This run uses the ASAP7 PDK with modified .lib files. The gates' delay, capacitance and power values were changed, so the results differ from those of the original ASAP7. The other PDK files (.lef, .gds, wire RC) are unchanged.

`src/rtl/uart_arb_pkg.sv`:
```
// Shared definitions for the UART TX write-port arbiter: FSM encoding,
// byte width and pointer wrap helper.
package uart_arb_pkg;

    localparam int DATA_W = 8;

    typedef enum logic {
        ARB_IDLE  = 1'b0,
        ARB_GRANT = 1'b1
    } arb_state_e;

    // Next round-robin start position after index idx, wrapping at modulus.
    function automatic int wrap_inc(input int idx, input int modulus);
        return (idx + 1 >= modulus) ? 0 : idx + 1;
    endfunction

endpackage

```
`src/rtl/uart_arb_rr_picker.sv`:
```
// Combinational rotate-search: first asserted valid bit at or above ptr,
// wrapping around, reported as both a one-hot vector and an index.
module uart_arb_rr_picker #(
    parameter int NUM_REQ = 4,
    parameter int IDX_W   = 2
) (
    input  logic [NUM_REQ-1:0] valid,
    input  logic [IDX_W-1:0]   ptr,
    output logic [NUM_REQ-1:0] pick_onehot,
    output logic [IDX_W-1:0]   pick_idx,
    output logic               any_valid
);

    logic found;

    always_comb begin
        int         sum;
        logic [IDX_W-1:0] cand_idx;
        found    = 1'b0;
        pick_idx = '0;
        sum      = 0;
        cand_idx = '0;
        for (int i = 0; i < NUM_REQ; i++) begin
            sum = int'(ptr) + i;
            if (sum >= NUM_REQ) begin
                sum = sum - NUM_REQ;
            end
            cand_idx = IDX_W'(sum);
            if (!found && valid[cand_idx]) begin
                found    = 1'b1;
                pick_idx = cand_idx;
            end
        end
    end

    assign any_valid = found;

    generate
        for (genvar gi = 0; gi < NUM_REQ; gi++) begin : g_onehot
            assign pick_onehot[gi] = found && (pick_idx == IDX_W'(gi));
        end
    endgenerate

endmodule

```
`src/rtl/uart_tx_arbiter.sv`:
```
// Round-robin packet arbiter sharing the UART TX FIFO write port among
// NUM_REQ requesters, with an idle timeout that reclaims a stalled grant.
module uart_tx_arbiter
    import uart_arb_pkg::*;
#(
    parameter int NUM_REQ      = 4,
    parameter int IDLE_TIMEOUT = 64
) (
    input  logic                      i_uart_arb_clk,
    input  logic                      i_uart_arb_rst,
    input  logic [NUM_REQ-1:0]        i_uart_arb_req_valid,
    input  logic [DATA_W*NUM_REQ-1:0] i_uart_arb_req_data,
    input  logic [NUM_REQ-1:0]        i_uart_arb_req_last,
    output logic [NUM_REQ-1:0]        o_uart_arb_req_ready,
    input  logic                      i_uart_arb_fifo_full,
    output logic [DATA_W-1:0]         o_uart_arb_tx_pdata,
    output logic                      o_uart_arb_tx_valid,
    output logic [NUM_REQ-1:0]        o_uart_arb_grant,
    output logic                      o_uart_arb_timeout
);

    localparam int IDX_W = (NUM_REQ > 1) ? $clog2(NUM_REQ) : 1;
    localparam int CNT_W = (IDLE_TIMEOUT > 1) ? $clog2(IDLE_TIMEOUT) : 1;

    arb_state_e         state_reg;
    logic [NUM_REQ-1:0] grant_reg;
    logic [IDX_W-1:0]   owner_idx_reg;
    logic [IDX_W-1:0]   rr_ptr_reg;
    logic [IDX_W-1:0]   rr_ptr_next;
    logic [CNT_W-1:0]   timeout_cnt_reg;
    logic               timeout_reg;

    logic [NUM_REQ-1:0] pick_onehot;
    logic [IDX_W-1:0]   pick_idx;
    logic               any_valid;

    logic [DATA_W-1:0]  req_data_arr [NUM_REQ];
    logic               in_grant;
    logic               owner_valid;
    logic               owner_last;
    logic [DATA_W-1:0]  owner_data;
    logic               xfer;

    generate
        for (genvar gi = 0; gi < NUM_REQ; gi++) begin : g_unpack
            assign req_data_arr[gi] = i_uart_arb_req_data[gi*DATA_W +: DATA_W];
        end
    endgenerate

    uart_arb_rr_picker #(
        .NUM_REQ (NUM_REQ),
        .IDX_W   (IDX_W)
    ) u_picker (
        .valid       (i_uart_arb_req_valid),
        .ptr         (rr_ptr_reg),
        .pick_onehot (pick_onehot),
        .pick_idx    (pick_idx),
        .any_valid   (any_valid)
    );

    assign in_grant    = (state_reg == ARB_GRANT);
    assign owner_valid = i_uart_arb_req_valid[owner_idx_reg];
    assign owner_last  = i_uart_arb_req_last[owner_idx_reg];
    assign owner_data  = req_data_arr[owner_idx_reg];
    assign rr_ptr_next = IDX_W'(wrap_inc(int'(owner_idx_reg), NUM_REQ));

    // Reset masks the strobes so a packet cut by reset never leaks a byte.
    assign xfer                = in_grant && owner_valid && !i_uart_arb_fifo_full
                                 && !i_uart_arb_rst;
    assign o_uart_arb_tx_valid = xfer;
    assign o_uart_arb_tx_pdata = in_grant ? owner_data : '0;

    generate
        for (genvar gi = 0; gi < NUM_REQ; gi++) begin : g_ready
            assign o_uart_arb_req_ready[gi] = grant_reg[gi] && !i_uart_arb_fifo_full
                                              && !i_uart_arb_rst;
        end
    endgenerate

    assign o_uart_arb_grant   = grant_reg;
    assign o_uart_arb_timeout = timeout_reg;

    always_ff @(posedge i_uart_arb_clk) begin
        if (i_uart_arb_rst) begin
            state_reg       <= ARB_IDLE;
            grant_reg       <= '0;
            owner_idx_reg   <= '0;
            rr_ptr_reg      <= '0;
            timeout_cnt_reg <= '0;
            timeout_reg     <= 1'b0;
        end else begin
            timeout_reg <= 1'b0;
            case (state_reg)
                ARB_IDLE: begin
                    timeout_cnt_reg <= '0;
                    if (any_valid) begin
                        state_reg     <= ARB_GRANT;
                        grant_reg     <= pick_onehot;
                        owner_idx_reg <= pick_idx;
                    end
                end
                ARB_GRANT: begin
                    if (xfer && owner_last) begin
                        state_reg       <= ARB_IDLE;
                        grant_reg       <= '0;
                        rr_ptr_reg      <= rr_ptr_next;
                        timeout_cnt_reg <= '0;
                    end else if (owner_valid) begin
                        // A full-FIFO stall with data pending is not idleness.
                        timeout_cnt_reg <= '0;
                    end else if (timeout_cnt_reg == CNT_W'(IDLE_TIMEOUT - 1)) begin
                        state_reg       <= ARB_IDLE;
                        grant_reg       <= '0;
                        rr_ptr_reg      <= rr_ptr_next;
                        timeout_cnt_reg <= '0;
                        timeout_reg     <= 1'b1;
                    end else begin
                        timeout_cnt_reg <= timeout_cnt_reg + 1'b1;
                    end
                end
                default: begin
                    state_reg <= ARB_IDLE;
                    grant_reg <= '0;
                end
            endcase
        end
    end

endmodule

```
`config.mk`:
```
export PLATFORM = asap7
export DESIGN_NAME = uart_tx_arbiter
export DESIGN_NICKNAME = d
export VERILOG_FILES = /design/src/rtl/uart_arb_pkg.sv /design/src/rtl/uart_arb_rr_picker.sv /design/src/rtl/uart_tx_arbiter.sv
export SDC_FILE = /design/constraint.sdc
export NUM_CORES = 1
export LEC_CHECK = 0
export BC_NLDM_LIB_FILES = /design/modified/asap7sc7p5t_AO_RVT_FF_nldm_211120.lib /design/modified/asap7sc7p5t_INVBUF_RVT_FF_nldm_220122.lib /design/modified/asap7sc7p5t_OA_RVT_FF_nldm_211120.lib /design/modified/asap7sc7p5t_SIMPLE_RVT_FF_nldm_211120.lib /design/modified/asap7sc7p5t_SEQ_RVT_FF_nldm_220123.lib
export BUFFER_PORTS_ARGS = -buffer_cell BUFx2_ASAP7_75t_R
export CAP_MARGIN = 20
export CORE_AREA = 1 1 8 8.2
export CORNER = BC
export DETAILED_ROUTE_END_ITERATION = 8
export DIE_AREA = 0 0 9 9.2
export PLACE_DENSITY = 0.76
export SLEW_MARGIN = 0
export SYNTH_ARGS = -nofsm -noshare
export SYNTH_HDL_FRONTEND = slang
export SYNTH_SLANG_ARGS = --single-unit
export TNS_END_PERCENT = 1
```
`constraint.sdc`:
```
# times in ps, capacitances in fF
create_clock -name i_uart_arb_clk -period 290 [get_ports i_uart_arb_clk]
set_input_delay 0 -clock i_uart_arb_clk [delete_from_list [all_inputs] [get_ports i_uart_arb_clk]]
set_output_delay 0 -clock i_uart_arb_clk [all_outputs]
set_load 5 [all_outputs]
```
`asap7_excerpts/config.mk`:
```
# Excerpt of asap7/config.mk
# A value set with ?= is a default, which the design's own settings replace.
export DONT_USE_CELLS          = *x1p*_ASAP7* *xp*_ASAP7*
export DONT_USE_CELLS          += SDF* ICG*
export IO_PLACER_H             ?= M4
export IO_PLACER_V             ?= M5
export MIN_ROUTING_LAYER       ?= M2
export MIN_CLK_ROUTING_LAYER   ?= M4
export MAX_ROUTING_LAYER       ?= M7
```
`asap7_excerpts/tech.lef`:
```
# Excerpt of asap7/lef/asap7_tech_1x_201209.lef
LAYER M1
  TYPE ROUTING ;
  DIRECTION VERTICAL ;
  PITCH 0.036 ;
  WIDTH 0.018 ;
END M1
LAYER M2
  TYPE ROUTING ;
  DIRECTION HORIZONTAL ;
  WIDTH 0.018 ;
  PITCH 0.045 0.036 ;
END M2
LAYER M3
  TYPE ROUTING ;
  DIRECTION VERTICAL ;
  PITCH 0.036 ;
  WIDTH 0.018 ;
END M3
LAYER M4
  TYPE ROUTING ;
  DIRECTION HORIZONTAL ;
  PITCH 0.048 ;
  WIDTH 0.024 ;
END M4
LAYER M5
  TYPE ROUTING ;
  DIRECTION VERTICAL ;
  PITCH 0.048 ;
  WIDTH 0.024 ;
END M5
LAYER M6
  TYPE ROUTING ;
  DIRECTION HORIZONTAL ;
  PITCH 0.064 ;
  WIDTH 0.032 ;
END M6
LAYER M7
  TYPE ROUTING ;
  DIRECTION VERTICAL ;
  PITCH 0.064 ;
  WIDTH 0.032 ;
  TYPE ROUTING ;
  DIRECTION VERTICAL ;
END M7
# Excerpt of asap7/lef/asap7sc7p5t_28_R_1x_220121a.lef
SITE asap7sc7p5t
  CLASS CORE ;
  SIZE 0.054 BY 0.270 ;
END asap7sc7p5t
```
`asap7_excerpts/setRC.tcl`:
```
# Excerpt of asap7/setRC.tcl
# Resistance in kohm and capacitance in fF, per um of wire. Final timing uses extracted values instead.
set_layer_rc -layer M2 -resistance 4.62311E-02 -capacitance 1.84542E-01
set_layer_rc -layer M3 -resistance 3.63251E-02 -capacitance 1.53955E-01
set_layer_rc -layer M4 -resistance 2.03083E-02 -capacitance 1.89434E-01
set_layer_rc -layer M5 -resistance 1.93005E-02 -capacitance 1.71593E-01
set_layer_rc -layer M6 -resistance 1.18619E-02 -capacitance 1.76146E-01
set_layer_rc -layer M7 -resistance 1.25311E-02 -capacitance 1.47030E-01
set_wire_rc -signal -resistance 3.23151E-02 -capacitance 1.73323E-01
set_wire_rc -clock -resistance 5.13971E-02 -capacitance 1.44549E-01
```
`asap7_excerpts/modified/cells.lib`:
```
/* modified .lib: these are not the original PDK's values */
/* Excerpt of the modified library that the flow read. Cells: for some kinds of gate, the type with
   the most total area after synthesis of run 1. Some cells of the worst setup path after synthesis
   of run 1 are included. Some of that path's arcs have their delay table, with only the index
   points near the path's slews and loads. Of an arc's conditions, only those that set its delay on
   the path are kept. Further tables are examples, with their first few index points only. All files
   have the units and conditions of the first. Everything else is left out. */
/* /design/modified/asap7sc7p5t_AO_RVT_FF_nldm_211120.lib (modified) */
library (asap7sc7p5t_AO_RVT_FF_nldm_211120) {
  delay_model : table_lookup;
  capacitive_load_unit (1,ff);
  leakage_power_unit : "1pW";
  time_unit : "1ps";
  voltage_unit : "1V";
  input_threshold_pct_fall : 50;
  input_threshold_pct_rise : 50;
  nom_voltage : 0.77;
  output_threshold_pct_fall : 50;
  output_threshold_pct_rise : 50;
  slew_lower_threshold_pct_fall : 10;
  slew_lower_threshold_pct_rise : 10;
  slew_upper_threshold_pct_fall : 90;
  slew_upper_threshold_pct_rise : 90;
  lu_table_template (delay_template_7x7_x1) {
    variable_1 : input_net_transition;
    variable_2 : total_output_net_capacitance;
  }
  power_lut_template (power_template_7x7_x1) {
    variable_1 : input_transition_time;
    variable_2 : total_output_net_capacitance;
  }
  cell (AO21x1_ASAP7_75t_R) {
    area : 0.08748;
    leakage_power () {
      value : 114.821;
    }
    pin (Y) {
      direction : output;
      function : "(A1 * A2) + (B)";
      max_capacitance : 46.08;
      internal_power () {
        related_pin : "B";
        when : "(!A1 * !A2)";
        rise_power (power_template_7x7_x1) {
          index_1 ("5, 10, 20");
          index_2 ("0.72, 1.44, 2.88");
          values ( \
            "0.176879, 0.185201, 0.192417", \
            "0.168386, 0.175234, 0.182703", \
            "0.163414, 0.16962, 0.177509" \
          );
        }
      }
    }
    pin (A1) {
      direction : input;
      capacitance : 0.700609;
      rise_capacitance : 0.700609;
      fall_capacitance : 0.691105;
    }
    pin (A2) {
      direction : input;
      capacitance : 0.716615;
      rise_capacitance : 0.716615;
      fall_capacitance : 0.716421;
    }
    pin (B) {
      direction : input;
      capacitance : 0.716943;
      rise_capacitance : 0.708304;
      fall_capacitance : 0.716943;
    }
  }
  cell (AO32x1_ASAP7_75t_R) {
    area : 0.11664;
    pin (Y) {
      direction : output;
      function : "(A1 * A2 * A3) + (B1 * B2)";
      max_capacitance : 46.08;
      timing () {
        related_pin : "A3";
        timing_sense : positive_unate;
        timing_type : combinational;
        when : "(A1 * A2 * B1 * !B2)";
        cell_fall (delay_template_7x7_x1) {
          index_1 ("20, 40, 80, 160");
          index_2 ("0.72, 1.44");
          values ( \
            "35.2996, 38.7419", \
            "41.1067, 44.568", \
            "50.2821, 53.9902", \
            "64.1807, 68.1466" \
          );
        }
      }
    }
    pin (A1) {
      direction : input;
      capacitance : 0.628204;
      rise_capacitance : 0.622667;
      fall_capacitance : 0.628204;
    }
    pin (A2) {
      direction : input;
      capacitance : 0.530803;
      rise_capacitance : 0.530803;
      fall_capacitance : 0.527018;
    }
    pin (A3) {
      direction : input;
      capacitance : 0.584716;
      rise_capacitance : 0.584716;
      fall_capacitance : 0.58063;
    }
    pin (B1) {
      direction : input;
      capacitance : 0.549077;
      rise_capacitance : 0.54823;
      fall_capacitance : 0.549077;
    }
    pin (B2) {
      direction : input;
      capacitance : 0.500691;
      rise_capacitance : 0.500691;
      fall_capacitance : 0.494889;
    }
  }
  cell (AOI221x1_ASAP7_75t_R) {
    area : 0.20412;
    pin (Y) {
      direction : output;
      function : "(!A1 * !B1 * !C) + (!A1 * !B2 * !C) + (!A2 * !B1 * !C) + (!A2 * !B2 * !C)";
      max_capacitance : 46.08;
      timing () {
        related_pin : "A1";
        timing_sense : negative_unate;
        timing_type : combinational;
        when : "(A2 * !B1 * !B2 * !C)";
        cell_fall (delay_template_7x7_x1) {
          index_1 ("20, 40, 80");
          index_2 ("1.44, 2.88");
          values ( \
            "27.6193, 36.1724", \
            "35.4932, 44.3288", \
            "46.2675, 57.8772" \
          );
        }
      }
    }
    pin (A1) {
      direction : input;
      capacitance : 1.1025;
      rise_capacitance : 1.08322;
      fall_capacitance : 1.1025;
    }
    pin (A2) {
      direction : input;
      capacitance : 1.05057;
      rise_capacitance : 1.03929;
      fall_capacitance : 1.05057;
    }
    pin (B1) {
      direction : input;
      capacitance : 1.10521;
      rise_capacitance : 1.08759;
      fall_capacitance : 1.10521;
    }
    pin (B2) {
      direction : input;
      capacitance : 1.05903;
      rise_capacitance : 1.04858;
      fall_capacitance : 1.05903;
    }
    pin (C) {
      direction : input;
      capacitance : 1.07728;
      rise_capacitance : 1.07728;
      fall_capacitance : 1.07595;
    }
  }
}
/* /design/modified/asap7sc7p5t_INVBUF_RVT_FF_nldm_220122.lib (modified) */
library (asap7sc7p5t_INVBUF_RVT_FF_nldm_211120) {
  lu_table_template (delay_template_7x7_x1) {
    variable_1 : input_net_transition;
    variable_2 : total_output_net_capacitance;
  }
  cell (BUFx6f_ASAP7_75t_R) {
    area : 0.1458;
    leakage_power () {
      value : 482.721;
    }
    pin (Y) {
      direction : output;
      function : "A";
      max_capacitance : 184.32;
      timing () {
        related_pin : "A";
        timing_sense : positive_unate;
        timing_type : combinational;
        cell_rise (delay_template_7x7_x1) {
          index_1 ("5, 10, 20");
          index_2 ("2.88, 5.76, 11.52");
          values ( \
            "15.7632, 18.1584, 22.3003", \
            "17.9848, 20.3679, 24.4738", \
            "21.5595, 23.9701, 28.0938" \
          );
        }
      }
    }
    pin (A) {
      direction : input;
      capacitance : 1.13319;
      rise_capacitance : 1.13319;
      fall_capacitance : 1.13018;
    }
  }
  cell (INVx1_ASAP7_75t_R) {
    area : 0.04374;
    leakage_power () {
      value : 63.9278;
    }
    pin (Y) {
      direction : output;
      function : "!A";
      max_capacitance : 46.08;
      timing () {
        related_pin : "A";
        timing_sense : negative_unate;
        timing_type : combinational;
        cell_fall (delay_template_7x7_x1) {
          index_1 ("20, 40");
          index_2 ("5.76, 11.52");
          values ( \
            "25.924, 42.0112", \
            "33.2449, 49.9064" \
          );
        }
      }
    }
    pin (A) {
      direction : input;
      capacitance : 0.642693;
      rise_capacitance : 0.642657;
      fall_capacitance : 0.642693;
    }
  }
}
/* /design/modified/asap7sc7p5t_OA_RVT_FF_nldm_211120.lib (modified) */
library (asap7sc7p5t_OA_RVT_FF_nldm_211120) {
  lu_table_template (delay_template_7x7_x1) {
    variable_1 : input_net_transition;
    variable_2 : total_output_net_capacitance;
  }
  cell (OA211x2_ASAP7_75t_R) {
    area : 0.11664;
    leakage_power () {
      value : 172.496;
    }
    pin (Y) {
      direction : output;
      function : "(A1 * B * C) + (A2 * B * C)";
      max_capacitance : 92.16;
      timing () {
        related_pin : "C";
        timing_sense : positive_unate;
        timing_type : combinational;
        when : "(A1 * A2 * B)";
        cell_fall (delay_template_7x7_x1) {
          index_1 ("20, 40");
          index_2 ("1.44, 2.88, 5.76, 11.52");
          values ( \
            "35.7855, 39.0588, 44.2243, 52.9106", \
            "43.7315, 47.0071, 52.1578, 60.8039" \
          );
        }
      }
    }
    pin (A1) {
      direction : input;
      capacitance : 0.589871;
      rise_capacitance : 0.584937;
      fall_capacitance : 0.589871;
    }
    pin (A2) {
      direction : input;
      capacitance : 0.621757;
      rise_capacitance : 0.621373;
      fall_capacitance : 0.621757;
    }
    pin (B) {
      direction : input;
      capacitance : 0.476349;
      rise_capacitance : 0.476349;
      fall_capacitance : 0.469017;
    }
    pin (C) {
      direction : input;
      capacitance : 0.487514;
      rise_capacitance : 0.487514;
      fall_capacitance : 0.478665;
    }
  }
}
/* /design/modified/asap7sc7p5t_SIMPLE_RVT_FF_nldm_211120.lib (modified) */
library (asap7sc7p5t_SIMPLE_RVT_FF_nldm_250407) {
  lu_table_template (delay_template_7x7) {
    variable_1 : input_net_transition;
    variable_2 : total_output_net_capacitance;
  }
  power_lut_template (power_template_7x7) {
    variable_1 : input_transition_time;
    variable_2 : total_output_net_capacitance;
  }
  cell (AND2x2_ASAP7_75t_R) {
    area : 0.08748;
    cell_leakage_power : 177.296;
    leakage_power () {
      value : 177.296;
    }
    pin (Y) {
      direction : output;
      function : "(A * B)";
      max_capacitance : 92.16;
      timing () {
        related_pin : "A";
        timing_sense : positive_unate;
        timing_type : combinational;
        cell_rise (delay_template_7x7) {
          index_1 ("5, 10, 20");
          index_2 ("1.44, 2.88, 5.76");
          values ( \
            "20.0839, 23.5229, 29.4551", \
            "21.4245, 24.8602, 30.7846", \
            "23.8169, 27.2708, 33.2128" \
          );
        }
      }
      internal_power () {
        related_pin : "B";
        rise_power (power_template_7x7) {
          index_1 ("5, 10");
          index_2 ("1.44, 2.88");
          values ( \
            "0.773815, 0.799656", \
            "0.762114, 0.784701" \
          );
        }
      }
    }
    pin (A) {
      direction : input;
      capacitance : 0.593803;
      rise_capacitance : 0.593803;
      fall_capacitance : 0.581948;
    }
    pin (B) {
      direction : input;
      capacitance : 0.605862;
      rise_capacitance : 0.604946;
      fall_capacitance : 0.605862;
    }
  }
  cell (NAND2x1_ASAP7_75t_R) {
    area : 0.08748;
    cell_leakage_power : 86.1669;
    leakage_power () {
      value : 86.1669;
    }
    pin (Y) {
      direction : output;
      function : "(!A) + (!B)";
      max_capacitance : 46.08;
      timing () {
        related_pin : "A";
        timing_sense : negative_unate;
        timing_type : combinational;
        cell_rise (delay_template_7x7) {
          index_1 ("5, 10");
          index_2 ("0.72, 1.44");
          values ( \
            "6.7468, 8.48876", \
            "8.17276, 9.92513" \
          );
        }
      }
    }
    pin (A) {
      direction : input;
      capacitance : 0.981872;
      rise_capacitance : 0.981872;
      fall_capacitance : 0.951232;
    }
    pin (B) {
      direction : input;
      capacitance : 0.9833;
      rise_capacitance : 0.981835;
      fall_capacitance : 0.9833;
    }
  }
  cell (NOR2x1_ASAP7_75t_R) {
    area : 0.08748;
    cell_leakage_power : 88.5347;
    leakage_power () {
      value : 88.5347;
    }
    pin (Y) {
      direction : output;
      function : "(!A * !B)";
      max_capacitance : 46.08;
      timing () {
        related_pin : "A";
        timing_sense : negative_unate;
        timing_type : combinational;
        cell_rise (delay_template_7x7) {
          index_1 ("10, 20, 40");
          index_2 ("2.88, 5.76");
          values ( \
            "13.4115, 20.6022", \
            "15.7253, 22.9832", \
            "19.1168, 27.3802" \
          );
        }
      }
    }
    pin (A) {
      direction : input;
      capacitance : 1.05676;
      rise_capacitance : 1.02117;
      fall_capacitance : 1.05676;
    }
    pin (B) {
      direction : input;
      capacitance : 1.07106;
      rise_capacitance : 1.07106;
      fall_capacitance : 1.06916;
    }
  }
  cell (OR2x2_ASAP7_75t_R) {
    area : 0.08748;
    cell_leakage_power : 230.686;
    leakage_power () {
      value : 230.686;
    }
    pin (Y) {
      direction : output;
      function : "(A) + (B)";
      max_capacitance : 92.16;
      timing () {
        related_pin : "A";
        timing_sense : positive_unate;
        timing_type : combinational;
        cell_rise (delay_template_7x7) {
          index_1 ("5, 10, 20");
          index_2 ("1.44, 2.88, 5.76");
          values ( \
            "11.8555, 13.8104, 17.2566", \
            "13.1509, 15.1007, 18.5533", \
            "15.5923, 17.542, 20.9856" \
          );
        }
      }
    }
    pin (A) {
      direction : input;
      capacitance : 0.539672;
      rise_capacitance : 0.52782;
      fall_capacitance : 0.539672;
    }
    pin (B) {
      direction : input;
      capacitance : 0.537719;
      rise_capacitance : 0.537719;
      fall_capacitance : 0.537183;
    }
  }
  cell (XNOR2x2_ASAP7_75t_R) {
    area : 0.16038;
    cell_leakage_power : 304.099;
    leakage_power () {
      value : 304.099;
    }
    pin (Y) {
      direction : output;
      function : "(A * B) + (!A * !B)";
      max_capacitance : 92.16;
      timing () {
        related_pin : "A";
        timing_sense : non_unate;
        timing_type : combinational;
        cell_rise (delay_template_7x7) {
          index_1 ("5, 10, 20");
          index_2 ("1.44, 2.88");
          values ( \
            "31.5177, 34.9641", \
            "33.2739, 36.7285", \
            "36.3476, 39.7979" \
          );
        }
      }
    }
    pin (A) {
      direction : input;
      capacitance : 1.19046;
      rise_capacitance : 1.18341;
      fall_capacitance : 1.19046;
    }
    pin (B) {
      direction : input;
      capacitance : 1.11577;
      rise_capacitance : 1.11577;
      fall_capacitance : 1.01004;
    }
  }
}
/* /design/modified/asap7sc7p5t_SEQ_RVT_FF_nldm_220123.lib (modified) */
library (asap7sc7p5t_SEQ_RVT_FF_nldm_220123) {
  lu_table_template (delay_template_7x7) {
    variable_1 : input_net_transition;
    variable_2 : total_output_net_capacitance;
  }
  power_lut_template (passive_power_template_7x1) {
    variable_1 : input_transition_time;
  }
  cell (DFFHQNx1_ASAP7_75t_R) {
    area : 0.2916;
    leakage_power () {
      value : 286.326;
    }
    pin (QN) {
      direction : output;
      function : "IQN";
      max_capacitance : 46.08;
      timing () {
        related_pin : "CLK";
        timing_sense : non_unate;
        timing_type : rising_edge;
        cell_rise (delay_template_7x7) {
          index_1 ("5, 10");
          index_2 ("1.44, 2.88");
          values ( \
            "34.861, 39.9809", \
            "36.3021, 41.4279" \
          );
        }
      }
    }
    pin (CLK) {
      direction : input;
      capacitance : 0.54811;
      rise_capacitance : 0.543321;
      fall_capacitance : 0.54811;
      internal_power () {
        when : "(!D * !QN)";
        fall_power (passive_power_template_7x1) {
          index_1 ("5, 10");
          values ( \
            "0.598549, 0.593718" \
          );
        }
      }
    }
    pin (D) {
      direction : input;
      capacitance : 0.652417;
      rise_capacitance : 0.652417;
      fall_capacitance : 0.650219;
    }
    ff (IQN,IQNN) {
      clocked_on : "CLK";
      next_state : "!D";
    }
  }
}
```
# results with the modified .lib
# Yosys cells after proc, flatten, opt, wreduce, memory -nomap -nowiden
# Cells that the tools add are included.
# op_classes
addsub,9
order_cmp,11
eq_ne,8
n_mux,47
bitwise,2
n_reduce_logical,30
# op_table
operator,count
2-bit 2-to-1 mux,12
8-bit 2-to-1 mux,3
1-bit logical AND,19
6-bit 2-to-1 mux,3
8-bit binary-select mux with 2-bit select,1
4-bit 2-to-1 mux,4
"3-bit >= comparator, second input constant",5
"2-bit by 3-bit less-than comparator with 1-bit output, second input constant",5
1-bit 2-to-1 mux,15
1-bit binary-select mux with 2-bit select,6
6-bit case mux with 2 select lines,1
4-bit case mux with 2 select lines,1
"2-bit by 1-bit subtractor with 2-bit output, second input constant",4
"2-bit by 1-bit adder with 3-bit output, second input constant",2
"2-bit by 2-bit adder with 3-bit output, second input constant",2
"6-bit by 1-bit adder with 6-bit output, second input constant",1
"6-bit == test, second input constant",1
3-bit AND reduction,2
1-bit logical NOT,5
"2-bit == test, second input constant",2
"2-bit by 1-bit != test with 1-bit output, second input constant",2
4-bit OR reduction,1
"2-bit by 3-bit >= comparator with 1-bit output, second input constant",1
"3-bit by 1-bit != test with 1-bit output, second input constant",1
other kinds (8),8
# totals
ff_bits,16
inputBits,43

# Longest topological paths before layout
# Gate-level depths: netlist of run 1.
# logic_depth
ltp_word,18
mapped_depth,7

# Hierarchy
# Synthesis of run 1 repeated with hierarchy kept, for this count alone.
# unflattened
cells_unflattened,184
hier_area_um2,20.427
# by_module_without_submodules
module,instances,cells_each,area_each_um2
uart_tx_arbiter,1,151,17.190
uart_arb_rr_picker,1,33,3.237

# Worst setup path before layout of run 1
# No wires, ideal clock.
# synth_timing
path_kind,flip-flop to flip-flop
startpoint,reg owner_idx_reg[0]
endpoint,"reg grant_reg[0], in the netlist o_uart_arb_grant[0]"
arrival_ps,202.8
required_time_ps,279.2
slack_ps,76.4
stages_incl_launch_ff,6
n_path_buf,0
synth_period_minus_slack_ps,213.6
cell_sequence,DFFHQNx1 -> INVx1 -> OA211x2 -> NOR2x1 -> AOI221x1 -> AO32x1
# synth_between
elab_chain_len,8
word_cells_on_any_way,13
# synth_lines
item,line_no,source
"start, declared",uart_tx_arbiter.sv:27,logic [IDX_W-1:0] owner_idx_reg;
"start signal, assigned",uart_tx_arbiter.sv:99,owner_idx_reg <= pick_idx;
1-bit binary-select mux with 2-bit select,uart_tx_arbiter.sv:62,assign owner_valid = i_uart_arb_req_valid[owner_idx_reg];
1-bit 2-to-1 mux (implied by the code),uart_tx_arbiter.sv:62,
1-bit logical AND (2 in series),uart_tx_arbiter.sv:68,assign xfer = in_grant && owner_valid && !i_uart_arb_fifo_full
1-bit logical AND,uart_tx_arbiter.sv:69,&& !i_uart_arb_rst;
1-bit logical AND,uart_tx_arbiter.sv:103,if (xfer && owner_last) begin
3-bit by 1-bit != test with 1-bit output (no source line) (tied with other cells),n/a,
3-bit AND reduction (no source line) or 4-bit case mux with 2 select lines (tied branches),n/a,
"end signal, assigned",uart_tx_arbiter.sv:98,grant_reg <= pick_onehot;
"end, declared",uart_tx_arbiter.sv:26,logic [NUM_REQ-1:0] grant_reg;
# Parallel ways exist; a longest one is shown, timed or not. The select of a mux whose other input is x is not followed.
# A chain may end at the register's enable or synchronous reset.

# Final worst setup path of run 1
# layout_timing
startpoint,reg owner_idx_reg[1]
endpoint,out o_uart_arb_tx_pdata[2]
# layout_between
elab_chain_len,5
# layout_lines
item,line_no,source
2-bit NOT with 3-bit output (implied by the code),uart_tx_arbiter.sv:64,assign owner_data = req_data_arr[owner_idx_reg];
8-bit binary-select mux with 2-bit select,uart_tx_arbiter.sv:64,
8-bit 2-to-1 mux (implied by the code) (2 in series),uart_tx_arbiter.sv:64,
8-bit 2-to-1 mux,uart_tx_arbiter.sv:71,assign o_uart_arb_tx_pdata = in_grant ? owner_data : '0;
"end, declared",uart_tx_arbiter.sv:16,"output logic [DATA_W-1:0] o_uart_arb_tx_pdata,"
# Every way passes these cells. The select of a mux whose other input is x is not followed.

# Cells and area after synthesis of run 1, for the excerpt's cell types
# synth_cell_usage
lib_cell,count,total_area_um2
DFFHQNx1,16,4.666
AND2x2,26,2.274
AO21x1,25,2.187
OA211x2,12,1.400
NAND2x1,11,0.962
OR2x2,10,0.875
AOI221x1,3,0.612
BUFx6f,4,0.583
INVx1,12,0.525
AO32x1,4,0.467
NOR2x1,5,0.437
XNOR2x2,1,0.160
types not in the excerpt (15),35,3.528
total,164,18.677

# Cell delays on the worst setup path before layout of run 1
# No wires, ideal clock.
# synth_launch
path_kind,flip-flop to flip-flop
launch_clk_at_ps,0.0
# synth_path_arcs
lib_cell,arc,edges,input_slew_ps,output_load_fF,cell_delay_ps
DFFHQNx1,CLK->QN,rise->rise,0.0,2.31,36.5
INVx1,A->Y,rise->fall,21.2,5.78,26.4
OA211x2,C->Y,fall->fall,38.3,2.99,46.5
NOR2x1,A->Y,fall->rise,17.2,3.41,16.4
AOI221x1,A1->Y,rise->fall,23.9,2.32,34.4
AO32x1,A3->Y,fall->fall,47.8,0.65,42.6
# synth_path_end
arrival_ps,202.8
required_time_ps,279.2
slack_ps,76.4

# results with the modified .lib
==> results of run 1 <==
==> repair_timing <==
action,in CTS,in global routing
gates resized for setup,0,0
hold buffers,3,0
endpoints found under the hold margin,5,0
==> power groups by stage <==
stage | Sequential, W | Clock, W | Combinational [W]
detailed placement | 0.0000773 | 0 | 0.0000988
floorplan | 0.0000746 | 0 | 0.0000788
CTS | 0.0000747 | 0.0000619 | 0.000100
global placement | 0.0000773 | 0 | 0.0000985
finish | 0.0000747 | 0.0000612 | 0.0000998
global route | 0.0000750 | 0.0000648 | 0.000103
==> per-stage QoR <==
step	power, W	worst slack [ps]	instance area [um^2]	util (%)
finish	0.000236	13.1	24.4	49.9
global route	0.000243	2.61	24.4	49.9
CTS	0.000237	13.1	24.4	49.9
detailed placement	0.000176	55.3	23.8	48.7
global placement	0.000176	58.4	23.8	48.7
floorplan	0.000153	76.4	18.7	-
==> kinds of logic (layout without fill, tap and decap cells) <==
kind of cell           count (synthesis)  count (layout)  synth area share [%]
flip-flops                            16              16                  25.0
AO/OA/AOI/OAI                         56              56                  32.5
AND/OR/NAND/NOR                       66              66                  31.9
buffers and inverters                 24              84                  8.98
XOR/XNOR                               2               2                  1.72
==> final timing paths <==
| path | start | end | slack, ps | cells past startpoint |
|---|---|---|---|---|
| max reg2reg | in_grant$_SDFF_PP0_ | o_uart_arb_grant[0]$_SDFFE_PP0P_ | 41 | 6 |
| min reg2reg | timeout_cnt_reg[4]$_SDFF_PP0_ | timeout_cnt_reg[4]$_SDFF_PP0_ | 48 | 2 |
| max | owner_idx_reg[1]$_SDFFE_PP0P_ | o_uart_arb_tx_pdata[2] | 13 | 6 |
| min | i_uart_arb_req_valid[2] | in_grant$_SDFF_PP0_ | 4 | 4 |
==> synthesized netlist by cell type (4+ instances only) <==
| library cell | n | share of area [%] |
|---|---|---|
| INVx1 | 12 | 2.8 |
| OR2x2 | 10 | 4.7 |
| DFFHQNx1 | 16 | 25 |
| OA21x2 | 5 | 2.7 |
| AO32x1 | 4 | 2.5 |
| AND3x1 | 9 | 4.2 |
| OA211x2 | 12 | 7.5 |
| AO21x1 | 25 | 12 |
| BUFx2 | 6 | 2.3 |
| NOR2x1 | 5 | 2.3 |
| BUFx6f | 4 | 3.1 |
| AND2x2 | 26 | 12 |
| NAND2x1 | 11 | 5.2 |
==> metal layers <==
metal | part of all wire (%) | track usage, %
M7 | 0 | 0
M6 | 0 | 0
M5 | 3.9 | 2.79
M4 | 20 | 5.66
M3 | 39 | 10.5
M2 | 37 | 13.2
==> worst max-delay path, cell delays in order (launching register included) <==
cell and delay, ps:
DFFHQNx1 59, BUFx3 44, AND2x2 31, AO21x1 22, OR2x2 14, OA211x2 27
BUFx2 29
==> layout make-up <==
| type | instances | share of cell area, % |
|---|---|---|
| inverters | 14 | 2.69 |
| well taps | 52 | 6.22 |
| clock buffers | 4 | 1.49 |
| multi-input cells | 124 | 50.6 |
| flip-flops and latches | 16 | 19.1 |
| repair buffers | 66 | 19.9 |
==> out/qor.yml, run 1 <==
outcome: "completed"
synthToLayoutAreaGrowth_pct: 30.6
grt_usage_pct: 6.43
final_net_count: 268
dpl.cell_count: 269
clockBufferDepth: 2
ys.flop_type: "DFFHQNx1"
root_buffer: "BUFx2"
viasPerCell: 5.89
antenna_cells: 0
yosysSeqAreaShare_pct: 25.0
p_switching_w: 0.0000736
cts.sinks: 16
peakVddDrop_uv: 1570
die_width_um: 9
cellPowerDensity_nw_per_um2: 9660
clk_pin_slew_worst_paths_ps: 32
io_pins: 61
p_int_w: 0.000162
seqPwrFrac_pct: 31.7
holdWs_ps: 4.15
hold_viol_final: 0
grt_pass1_wl_um: 690
die_area_um2: 82.8
combPwrFrac_pct: 42.3
hold_path_class: "in2reg"
start_kind: "register"
min_period_ps: 277
die_height_um: 9.20
setup.worst_path.end_class: "output pin"
final_cell_mix: "BUFx2, AND2x2, AO21x1"
wl_m3_um: 161
cp.required_ps: 290
grt_max_degree: 17
multi_input_area_um2: 12.3
core_area_um2: 48.9
first_iter_violations: 43
drive_gt1_share_pct: 58.0
crit_fanout: 16
wl_um: 411
synthArstFlopShare_pct: 0
htree_num_levels: 1
worstPathArrival_ps: 277
setup_violations: 0
post-route-drc-count: 0
final_cells: 276
dp_hpwl_um: 342
crit_type: "reg2out"
port_buffers: 60
tns_ps: 0
ys_types: 27
route.m4.wl_um: 81
grt_pass1_vias: 1597
swShare_pct: 31.2
timing.fmax_ghz: 3.61
ys_ff_latch: 16
layout_worst_path_cycle_share_pct: 95.5
final_common_cell: "BUFx2"
avgSynthCellArea_um2: 0.114
postCtsSetupBuffers: 0
grt-ovfl-total: 0
cts_tree: "done"
power.share.clock_pct: 26.0
fin_skew_ps: 3.65
cts_buffers: 3
gp_congestion: 0.516
p_leak_nw: 27.6
register_area_um2: 4.67
largest_register_ffs: 6
rows: 26
drv_cap: 0
drv_slew: 0
synth_area_um2: 18.7
postRouteAntennaNets: 0
vias: 1627
fillers: 248
start_util_pct: 38.2
synthCells: 164
clock_latency_ps: 47
rsz0062_at_grt: "false"
synth_warnings: 1
wl_per_cell_um: 1.49
worst_pin_slew_ps: 63.6
slew_headroom_pct: 80.1
drt-m2-wl_um: 152
synth_nets: 207
first_pass_iters: 2
(Power assumes the default switching activity.)
==> run 2, diff against run 1 <==
==> constraint.sdc (replaced) <==
# times in ps, capacitances in fF
create_clock -name i_uart_arb_clk -period 255 [get_ports i_uart_arb_clk]
set_input_delay 0 -clock i_uart_arb_clk [delete_from_list [all_inputs] [get_ports i_uart_arb_clk]]
set_output_delay 0 -clock i_uart_arb_clk [all_outputs]
set_load 5 [all_outputs]
# results with the modified .lib
==> run 2 against run 1 <==
Compared with the run above: sequential power is 12% higher; combinational power is 17% higher; register-to-register slack worse by 21 ps; non-clock buffer count is 2 higher; sequential cell count stayed put; clock skew is 0.29 ps lower; setup slack worse by 3.2 ps; critical path type unchanged; first-iteration DRC count is 28% lower; hold slack better by 0.65 ps.
==> out/qor.yml, run 2 (same netlist as run 1, synthesis figures left out) <==
clk_pin_slew_worst_paths_ps: 31
cts.sinks: 16
dpl_cell_area_um2: 24.0
cts_buffers: 3
setup.worst_path.end_class: "output pin"
tns_ps: 0
rsz0062_at_grt: "false"
slew_headroom_pct: 81.9
crit_fanout: 17
grt_max_degree: 18
fin_skew_ps: 3.36
worst_pin_slew_ps: 57.8
timing.fmax_ghz: 4.08
crit_type: "reg2out"
first_pass_iters: 2
peakVddDrop_uv: 2030
total_power_w: 0.000270
final_net_count: 270
grt_util_m3_pct: 11.3
gr-usage-m2_pct: 12.3
htree_num_levels: 1
rrSetupSlack_ps: 19
outcome: "completed"
grt_util_m4_pct: 5.82
wl_um: 416
crit_family: "buffers and inverters"
hold_path_class: "in2reg"
start_util_pct: 38.2
port_buffers: 60
worstPathArrival_ps: 245
r2r_start: "owner_idx_reg[1]$_SDFFE_PP0P_"
clockBufferDepth: 2
drv_slew: 0
largest_register_ffs: 6
start_kind: "register"
synthToLayoutAreaGrowth_pct: 32.0
core_area_um2: 48.9
first_iter_violations: 31
cpPeakStageDelay_ps: 47
cts_tree: "done"
min_to: "in_grant$_SDFF_PP0_"
rows: 26
register_area_um2: 4.68
fillers: 298
antenna_cells: 0
grt_usage_pct: 6.45
fin_area_um2: 24.7
grt_pass1_wl_um: 691
drv_cap: 0
final_cell_mix: "BUFx2, AND2x2, AO21x1"
io_pins: 61
viasPerCell: 5.84
cp_slowest_cell: "DFFHQNx2"
die_area_um2: 82.8
dp_hpwl_um: 352
crit_buf_inv: 3
vias: 1624
r2r_cells: 6
cp.required_ps: 255
setup_violations: 0
grt_pass1_vias: 1608
clock_latency_ps: 47
post-route-drc-count: 0
holdWs_ps: 4.80
grt-ovfl-total: 0
final_common_cell: "BUFx2"
layout_worst_path_cycle_share_pct: 96.1
multi_input_area_um2: 12.3
wl_per_cell_um: 1.50
hp-start: "i_uart_arb_req_valid[2]"
min_period_ps: 245
cellPowerDensity_nw_per_um2: 10900
postRouteAntennaNets: 0
top_usage_layer: "M2"
die_height_um: 9.20
root_buffer: "BUFx2"
drive_gt1_share_pct: 58.8
regToRegEndpoint: "o_uart_arb_grant[1]$_SDFFE_PP0P_"
p_leak_nw: 28.3
min_path_cells: 4
crit_chain: "INVx2 > BUFx3 > AO21x1 > OR2x2 > OA211x2 > BUFx2"
gp_congestion: 0.514
hold_viol_final: 0
die_width_um: 9
run 2: cell type report:
class                           instances  area share (%)
Multi-Input combinational cell        124            50.0
Timing Repair Buffer                   68            20.7
Sequential cell                        16            19.0
Tap cell                               52            6.15
Inverter                               14            2.66
Clock buffer                            4            1.48
run 2: worst max path at each step:
stage | startpoint | endpoint | slack [ps] | depth (start not counted)
floorplan | owner_idx_reg[0]$_SDFFE_PP0P_ | o_uart_arb_grant[0]$_SDFFE_PP0P_ | 41 | 5
global placement | owner_idx_reg[1]$_SDFFE_PP0P_ | o_uart_arb_grant[0]$_SDFFE_PP0P_ | 35 | 5
detailed placement | owner_idx_reg[1]$_SDFFE_PP0P_ | o_uart_arb_grant[0]$_SDFFE_PP0P_ | 32 | 5
CTS | owner_idx_reg[1]$_SDFFE_PP0P_ | o_uart_arb_tx_pdata[5] | 6 | 6
global route | owner_idx_reg[1]$_SDFFE_PP0P_ | o_uart_arb_tx_pdata[2] | 2 | 6
finish | owner_idx_reg[1]$_SDFFE_PP0P_ | o_uart_arb_tx_pdata[2] | 10 | 6
run 2: timing repair:
item	in CTS	in global routing
gates cloned	0	0
hold buffers	2	0
setup buffers	1	0
hold endpoints to repair	5	0
gates resized for setup	2	1
setup endpoints to repair	8	6
pin swaps	0	0
run 2: power by group:
part	total [W]	internal [W]	switching [W]
clock	0.0000691	0.0000372	0.0000319
combinational	0.000117	0.0000688	0.0000484
sequential	0.0000835	0.0000802	0.00000330
total	0.000270	0.000186	0.0000835
run 2: per-stage QoR:
step           cells  worst slack, ps  utilization, %
6_report         278             9.90            50.4
3_3_place_gp     271             35.4            49.0
2_1_floorplan    164             41.4               -
5_1_grt          278             1.93            50.4
3_5_place_dp     271             32.0            49.0
4_1_cts          278             5.65            50.4
run 2: per-layer routing:
metal	up-vias	wire [um]
M2	805	139
M7	-	0
M6	0	0
M1	694	-
M4	13	86
M5	0	15
M3	112	175
run 2: worst min-delay path, delay by kind of cell:
kind | cells | cell delay (ps)
AO/OA/AOI/OAI | 2 | 19
buffers and inverters | 1 | 16
AND/OR/NAND/NOR | 1 | 15
